`config.mk`:
```
export PLATFORM = asap7
export DESIGN_NAME = sobel_edge_stream
export DESIGN_NICKNAME = d
export VERILOG_FILES = /design/src/rtl/sobel_pkg.sv /design/src/rtl/sobel_line_buffer.sv /design/src/rtl/sobel_edge_stream.sv
export SDC_FILE = /design/constraint.sdc
export NUM_CORES = 2
export LEC_CHECK = 0
export ABC_AREA = 1
export BUFFER_PORTS_ARGS = -buffer_cell BUFx2_ASAP7_75t_R
export CORE_MARGIN = 3
export CORE_UTILIZATION = 30
export CORNER = BC
export DETAILED_ROUTE_END_ITERATION = 12
export HOLD_SLACK_MARGIN = 10.0
export SETUP_SLACK_MARGIN = 2.0
export SKIP_CTS_REPAIR_TIMING = 1
export SLEW_MARGIN = 20
export SYNTH_ARGS = -nofsm -noshare
export SYNTH_HDL_FRONTEND = slang
export SYNTH_HIERARCHICAL = 1
export SYNTH_MINIMUM_KEEP_SIZE = 0
export SYNTH_SLANG_ARGS = --single-unit
```
`constraint.sdc`:
```
# times in ps, capacitances in fF
create_clock -name sys_clk -period 410 [get_ports sys_clk]
set_input_delay 20.5 -clock sys_clk [delete_from_list [all_inputs] [get_ports sys_clk]]
set_output_delay 20.5 -clock sys_clk [all_outputs]
set_load 10 [all_outputs]
```
`src/rtl/sobel_pkg.sv`:
```
// sobel_pkg: shared constants, types and width helper for the streaming Sobel edge detector
package sobel_pkg;

    localparam logic MODE_BIN = 1'b0;
    localparam logic MODE_MAG = 1'b1;

    typedef enum logic {
        ST_RUN,
        ST_FLUSH
    } state_t;

    // Gradient width: three extra bits hold the signed range of +/-4*(2^DATA_W-1) and mag up to 8*(2^DATA_W-1)
    function automatic int grad_w(input int data_w);
        return data_w + 3;
    endfunction

endpackage

```
`src/rtl/sobel_line_buffer.sv`:
```
// sobel_line_buffer: two-row delay line giving the pixels one and two rows above the newest pixel
module sobel_line_buffer #(
    parameter int DATA_W = 8,
    parameter int IMG_W  = 180
) (
    input  logic              sys_clk,
    input  logic              sys_rst,
    input  logic              shift_en_i,
    input  logic [DATA_W-1:0] pix_i,
    output logic [DATA_W-1:0] tap1_o,
    output logic [DATA_W-1:0] tap2_o
);

    localparam int PW = $clog2(IMG_W);
    localparam logic [PW-1:0] PTR_LAST = PW'(IMG_W - 1);

    logic [DATA_W-1:0] row1_q [IMG_W];
    logic [DATA_W-1:0] row2_q [IMG_W];
    logic [PW-1:0]     ptr_q;

    assign tap1_o = row1_q[ptr_q];
    assign tap2_o = row2_q[ptr_q];

    // Circular storage: the slot under the pointer is exactly IMG_W shifts old, so it is read then overwritten
    always_ff @(posedge sys_clk) begin
        if (shift_en_i) begin
            row1_q[ptr_q] <= pix_i;
            row2_q[ptr_q] <= row1_q[ptr_q];
        end
    end

    // Pointer wraps every IMG_W shifts; contents are never cleared since stale rows are masked downstream
    always_ff @(posedge sys_clk) begin
        if (sys_rst) begin
            ptr_q <= '0;
        end else if (shift_en_i) begin
            ptr_q <= (ptr_q == PTR_LAST) ? '0 : ptr_q + 1'b1;
        end
    end

endmodule

```
`src/rtl/sobel_edge_stream.sv`:
```
// sobel_edge_stream: streaming 3x3 Sobel edge detector with magnitude/binary output and self-flush per frame
module sobel_edge_stream
    import sobel_pkg::*;
#(
    parameter int DATA_W = 8,
    parameter int IMG_W  = 180,
    parameter int IMG_H  = 180
) (
    input  logic              sys_clk,
    input  logic              sys_rst,
    input  logic              mode,
    input  logic [DATA_W+2:0] threshold,
    input  logic [DATA_W-1:0] data_in,
    input  logic              in_flag,
    output logic              in_ready,
    output logic [DATA_W-1:0] data_out,
    output logic              out_flag,
    output logic              out_sof,
    output logic              out_eof
);

    localparam int GRAD_W = grad_w(DATA_W);
    localparam int CW = $clog2(IMG_W);
    localparam int RW = $clog2(IMG_H);
    localparam int FW = $clog2(IMG_W + 2);
    localparam logic [CW-1:0] COL_LAST   = CW'(IMG_W - 1);
    localparam logic [RW-1:0] ROW_LAST   = RW'(IMG_H - 1);
    localparam logic [FW-1:0] FILL_MAX   = FW'(IMG_W + 1);
    localparam logic [FW-1:0] FLUSH_LAST = FW'(IMG_W);

    state_t            state_q;
    logic              in_ready_q;
    logic [FW-1:0]     flush_cnt_q, fill_q;
    logic [CW-1:0]     in_col_q, out_col_q;
    logic [RW-1:0]     in_row_q, out_row_q;
    logic              real_acc, acc, produce;
    logic [DATA_W-1:0] pix, tap1, tap2;
    logic [DATA_W-1:0] win_q [3][3];

    logic              v1_q, v2_q, v3_q;
    logic              border1_q, sof1_q, eof1_q, mode1_q;
    logic              border2_q, sof2_q, eof2_q, mode2_q;
    logic              sof3_q, eof3_q;
    logic [GRAD_W-1:0] thr1_q, thr2_q;
    logic signed [GRAD_W-1:0] p [3][3];
    logic signed [GRAD_W-1:0] gx_d, gy_d, gx_q, gy_q;
    logic [GRAD_W-1:0] abs_x, abs_y, mag;
    logic [DATA_W-1:0] sat, res_d, res3_q;
    logic [DATA_W-1:0] data_out_q;
    logic              out_flag_q, out_sof_q, out_eof_q;

    // Phantom accepts during FLUSH push zeros through the window to drain the last rows
    assign real_acc = in_flag && in_ready_q;
    assign acc      = real_acc || (state_q == ST_FLUSH);
    assign produce  = acc && (fill_q == FILL_MAX);
    assign pix      = real_acc ? data_in : '0;

    sobel_line_buffer #(
        .DATA_W(DATA_W),
        .IMG_W (IMG_W)
    ) u_line_buffer (
        .sys_clk   (sys_clk),
        .sys_rst   (sys_rst),
        .shift_en_i(acc),
        .pix_i     (pix),
        .tap1_o    (tap1),
        .tap2_o    (tap2)
    );

    // Frame control: input raster counters, RUN/FLUSH sequencing, window fill and output-position tracking
    always_ff @(posedge sys_clk) begin
        if (sys_rst) begin
            state_q     <= ST_RUN;
            in_ready_q  <= 1'b1;
            flush_cnt_q <= '0;
            fill_q      <= '0;
            in_col_q    <= '0;
            in_row_q    <= '0;
            out_col_q   <= '0;
            out_row_q   <= '0;
        end else begin
            if (acc && fill_q != FILL_MAX) fill_q <= fill_q + 1'b1;
            if (produce) begin
                out_col_q <= (out_col_q == COL_LAST) ? '0 : out_col_q + 1'b1;
                if (out_col_q == COL_LAST) out_row_q <= (out_row_q == ROW_LAST) ? '0 : out_row_q + 1'b1;
            end
            if (state_q == ST_RUN) begin
                if (real_acc) begin
                    in_col_q <= (in_col_q == COL_LAST) ? '0 : in_col_q + 1'b1;
                    if (in_col_q == COL_LAST) in_row_q <= (in_row_q == ROW_LAST) ? '0 : in_row_q + 1'b1;
                    if (in_col_q == COL_LAST && in_row_q == ROW_LAST) begin
                        state_q     <= ST_FLUSH;
                        in_ready_q  <= 1'b0;
                        flush_cnt_q <= '0;
                    end
                end
            end else begin
                flush_cnt_q <= flush_cnt_q + 1'b1;
                if (flush_cnt_q == FLUSH_LAST) begin
                    state_q    <= ST_RUN;
                    in_ready_q <= 1'b1;
                    fill_q     <= '0;
                    out_col_q  <= '0;
                    out_row_q  <= '0;
                end
            end
        end
    end

    // Shift the 3x3 window on every real or phantom accept; column 2 and row 2 hold the newest pixels
    always_ff @(posedge sys_clk) begin
        if (acc) begin
            for (int r = 0; r < 3; r++) begin
                win_q[r][0] <= win_q[r][1];
                win_q[r][1] <= win_q[r][2];
            end
            win_q[0][2] <= tap2;
            win_q[1][2] <= tap1;
            win_q[2][2] <= pix;
        end
    end

    // Gradients from the zero-extended window
    always_comb begin
        for (int r = 0; r < 3; r++) begin
            for (int c = 0; c < 3; c++) begin
                p[r][c] = $signed({{(GRAD_W - DATA_W){1'b0}}, win_q[r][c]});
            end
        end
        gx_d = (p[0][2] + (p[1][2] <<< 1) + p[2][2]) - (p[0][0] + (p[1][0] <<< 1) + p[2][0]);
        gy_d = (p[2][0] + (p[2][1] <<< 1) + p[2][2]) - (p[0][0] + (p[0][1] <<< 1) + p[0][2]);
    end

    // Magnitude, saturation and binary select; border pixels are forced to zero in both modes
    always_comb begin
        abs_x = gx_q[GRAD_W-1] ? $unsigned(-gx_q) : $unsigned(gx_q);
        abs_y = gy_q[GRAD_W-1] ? $unsigned(-gy_q) : $unsigned(gy_q);
        mag   = abs_x + abs_y;
        sat   = (|mag[GRAD_W-1:DATA_W]) ? '1 : mag[DATA_W-1:0];
        res_d = border2_q ? '0 : (mode2_q == MODE_MAG) ? sat : ((mag > thr2_q) ? '1 : '0);
    end

    // Datapath stages: tag the produced window, register gradients, register the selected result
    always_ff @(posedge sys_clk) begin
        border1_q <= (out_col_q == '0) || (out_col_q == COL_LAST) || (out_row_q == '0) || (out_row_q == ROW_LAST);
        sof1_q    <= (out_col_q == '0) && (out_row_q == '0);
        eof1_q    <= (out_col_q == COL_LAST) && (out_row_q == ROW_LAST);
        mode1_q   <= mode;
        thr1_q    <= threshold;
        gx_q      <= gx_d;
        gy_q      <= gy_d;
        border2_q <= border1_q;
        sof2_q    <= sof1_q;
        eof2_q    <= eof1_q;
        mode2_q   <= mode1_q;
        thr2_q    <= thr1_q;
        res3_q    <= res_d;
        sof3_q    <= sof2_q;
        eof3_q    <= eof2_q;
    end

    // Valid chain and output register; markers are gated by valid so they never appear alone
    always_ff @(posedge sys_clk) begin
        if (sys_rst) begin
            v1_q       <= 1'b0;
            v2_q       <= 1'b0;
            v3_q       <= 1'b0;
            out_flag_q <= 1'b0;
            out_sof_q  <= 1'b0;
            out_eof_q  <= 1'b0;
            data_out_q <= '0;
        end else begin
            v1_q       <= produce;
            v2_q       <= v1_q;
            v3_q       <= v2_q;
            out_flag_q <= v3_q;
            out_sof_q  <= v3_q && sof3_q;
            out_eof_q  <= v3_q && eof3_q;
            if (v3_q) data_out_q <= res3_q;
        end
    end

    assign in_ready = in_ready_q;
    assign data_out = data_out_q;
    assign out_flag = out_flag_q;
    assign out_sof  = out_sof_q;
    assign out_eof  = out_eof_q;

endmodule

```
==> impl_summary.md <==
Synth
The number of nets handed over by synthesis was approximately 17000. The post-synthesis instance area is 2220 sq um. Counting flops and latches in the post-synthesis netlist gives 3093.

The Yosys step of the flow raised 34 warnings. The fraction of the yosys area taken by sequential cells is 40.7%. In this run the mean area of a mapped cell was 0.128 sq um. The number of unique standard cell types used by synthesis is 46. After technology mapping, the gate count stands at 17300.

STA
Derived from the worst setup path, the maximum achievable clock frequency is 2390 MHz. The hold violation total from the final report is 0. Once routing completed, OpenROAD measured the worst setup slack at -9.24 ps.

Setup total negative slack on the finished layout was measured at -162 ps. The final setup violation count is 52. The worst hold margin is between 20 and 25 ps. The final worst clock skew is 14.5 ps. The ratio of final minimum period to clock period is 102%. The transition at the pin with the smallest max-transition slack is about 210 ps. Subtracting the final worst setup slack from the clock period gives 419 ps. Setup repair after global routing could not meet its margin everywhere. In this run the tightest slew margin relative to its limit is 33.7%. The count of pins over their slew limit is 0.

Global routing
The number of global-route vias before repair is between 100k and 150k. Summed over all layers, the global routing overflow is 0. The first global-routing pass estimated 80.4 mm of wire.

For this run, global-route usage on M2 was measured as a little under a fifth. The total track usage is 7.56%. M2 is the most crowded layer. The maximum number of pins on one net before global-route repair is 79. Global routing consumed, on the M4 layer, 1.39% of the routing resources. The global-route track usage on M3 is 15.7%.

Cells and area
The area added between synthesis and finish is 6.15%. The fraction of layout instances using a drive strength above 1 is approximately a fifth. The area taken by flip-flops and latches is around 900 sq um. The count of inserted antenna diode cells is 0. For this run, the post-layout net count is 17200.

The share of the core filled with cells in the final layout is 32.0%. The count of fill cells added during filler insertion is 32400. The multi-input combinational cells in the finished layout cover a total of 1140 sq um.

Power and ir drop
The highest ir drop seen on vdd is 0.0118 V. For this design the static power due to leakage is 1610 nW. In this run the power density over the cells is about 13000 nW/um^2. Summing internal, switching and leakage power gives ~32 mW.

CTS
The later pin in the worst-skew pair is clocked with a latency of 115 ps. After clock tree synthesis, the clock-pin slew on the worst setup and hold paths is ~14 ps. TritonCTS built the clock tree.

The cell sitting at the root of the clock tree is a BUFx24. The clock tree synthesis step divided the H-tree into 4 levels. The number of buffers inserted during clock tree synthesis is 170.

The sink count of the clock tree is 3093. The maximum clock path buffer count is 4.

Detailed routing
For this block, the routed nets add up to 56.4 mm of wire. The residual DRC count is 0. The routed layout has ~150k vias. The number of antenna-violating nets in the routed design is 0.

The average routed wire per standard cell is 3.07 microns. The detailed-routing iteration count for the pre-antenna-repair pass is 4. The average vias per placed instance is 8.09.

For this block, the initial DRC count from the detailed router was 2516.

Status
The run finished, with violations left. The final reports fail on setup timing.

Setup path
The dominant delay contributor by cell family on the critical path is buffers and inverters. STA puts the critical path data arrival time at 512 ps. The required time reported for the critical path endpoint is 502 ps. In this run the worst path has a maximum fanout of 22. On the worst path, the slowest cell contributes a delay of 67 ps.

Among all stages on the critical path, the largest delay is contributed by DFFHQNx3. Together, buffers and inverters on the worst path number 5. The critical path class is register to register.

The worst setup path is captured at a register. The startpoint kind of the worst setup timing path is a register. The critical path goes through BUFx12f, BUFx6f, BUFx12f, AO21x1, AO21x1, AOI21x1, NOR2x1, OAI21x1, NOR2x1, NOR2x1, OAI21x1, BUFx10, BUFx12f, AOI21x1.

The setup slack of the most critical reg-to-reg path is -9 ps.

Worst hold path
The worst min-delay path class is primary input to register.

Placed design
The congestion estimate from routability-driven global placement came to 0.582. The half-perimeter wire length of the detailed placement result is 37.9 mm. The count of buffers from port buffering is 34.

Floorplan
The chip height is 92.0 microns. Pin placement for this block handled 35 I/O pins. The initial cell density of the core is 30.2%. The row count is ~320. The floorplan step defined a core boundary enclosing 7350 sq um. The die is 92.0 microns wide.

The total die area is 8460 sq um.

Flow run
Max-cap violations in this run came to 0.
==> worst register-to-register path: cells and delay by family (launching register included) <==
kind,cells,stage delay [ps]
AO/OA/AOI/OAI,6,98
flip-flops,1,67
buffers and inverters,5,181
AND/OR/NAND/NOR,3,57
==> where the power goes <==
part	total (mW)	internal, mW	switching [mW]
combinational	8.19	3.52	4.67
sequential	12.0	11.8	0.212
clock	11.3	6.92	4.36
total	31.5	22.3	9.24
==> cell usage after synthesis, drive strengths merged <==
library cell	instances	area, sq um
AND2	1377	120
AND3	349	30.5
AND4	6	0.627
AND5	9	1.05
AO21	3107	272
AO22	5	0.656
AO221	1	0.146
AO32	1	0.117
AOI21	1998	233
AOI211	184	32.2
AOI22	2	0.292
AOI221	2	0.408
BUF	1558	129
DFFHQN	3093	902
FA	65	13.3
INV	1135	49.9
MAJ	2	0.262
NAND2	412	36.6
NAND3	13	2.22
NOR2	2582	226
NOR3	10	1.60
OA21	288	29.4
OA211	11	1.28
OA22	10	1.46
OAI21	908	106
OAI22	77	11.2
OR2	50	4.37
OR3	1	0.0875
OR4	6	0.612
OR5	1	0.117
XNOR2	17	2.73
XOR2	50	8.06
==> kinds of logic after synthesis <==
kind of cell    share of synthesized area [%]
xor+xnor                                0.486
buf+inv                                  8.07
simple gates                             19.1
fa+ha+maj                               0.610
flops                                    40.7
compound gates                           31.0
==> placed cells by master (no fill, tap or decap), types with 230 or more instances in the layout <==
master	n
AO21x1	3107
DFFHQNx1	3086
NOR2x1	2572
AOI21x1	1998
AND2x2	1376
INVx1	1120
OAI21x1	908
BUFx3	580
NAND2x1	399
AND3x1	341
BUFx6f	334
OA21x2	288
BUFx2	230
==> metal layers <==
metal / share of wire, % / vias to the layer above / wire, microns
M7: 0.048 / - / 27
M6: 0.028 / 5 / 16
M5: 1.5 / 7 / 839
M4: 8.0 / 471 / 4530
M3: 49 / 6852 / 27600
M2: 41 / 85200 / 23400
M1: - / 56300 / -
==> final timing paths <==
path | from | endpoint | cells after the start
max | register | u_line_buffer/row2_q[102][0] | 14
min | sys_rst | v2_q | 9
max reg2reg | register | u_line_buffer/row2_q[102][0] | 14
min reg2reg | thr1_q[9] | thr2_q[9] | 1
==> final cells by class <==
| type | count | area share [%] |
|---|---|---|
| clock buffer | 265 | 4.00 |
| sequential | 3093 | 38.3 |
| tap | 1112 | 1.38 |
| inverter | 1135 | 2.15 |
| timing repair inverter | 2 | 0.00867 |
| multi-input combinational | 11500 | 48.3 |
| clock inverter | 44 | 0.219 |
| timing repair buffer | 1198 | 5.57 |
==> state kept, by name (all words and copies together) (netlist names), 8 cells and up, named ones only <==
register	cells
win_q	72
u_line_buffer/row1_q	1440
gy_q	10
res3_q	8
out_row_q	8
flush_cnt_q	8
thr1_q	11
fill_q	8
data_out	8
u_line_buffer/row2_q	1440
gx_q	11
in_row_q	8
u_line_buffer/ptr_q	8
out_col_q	8
thr2_q	11
in_col_q	8
==> metrics by stage <==
stage | setup slack [ps] | instances | cell area [sq um]
final | -9.24 | 18400 | 2350
after global routing | -5.74 | 18400 | 2350
after CTS | -15.8 | 18100 | 2330
after detailed placement | -17.1 | 17800 | 2230
after global placement | -21.2 | 17800 | 2230
after floorplan | 15.7 | 17300 | 2220
No activity file was read; power rests on OpenSTA's default activity.
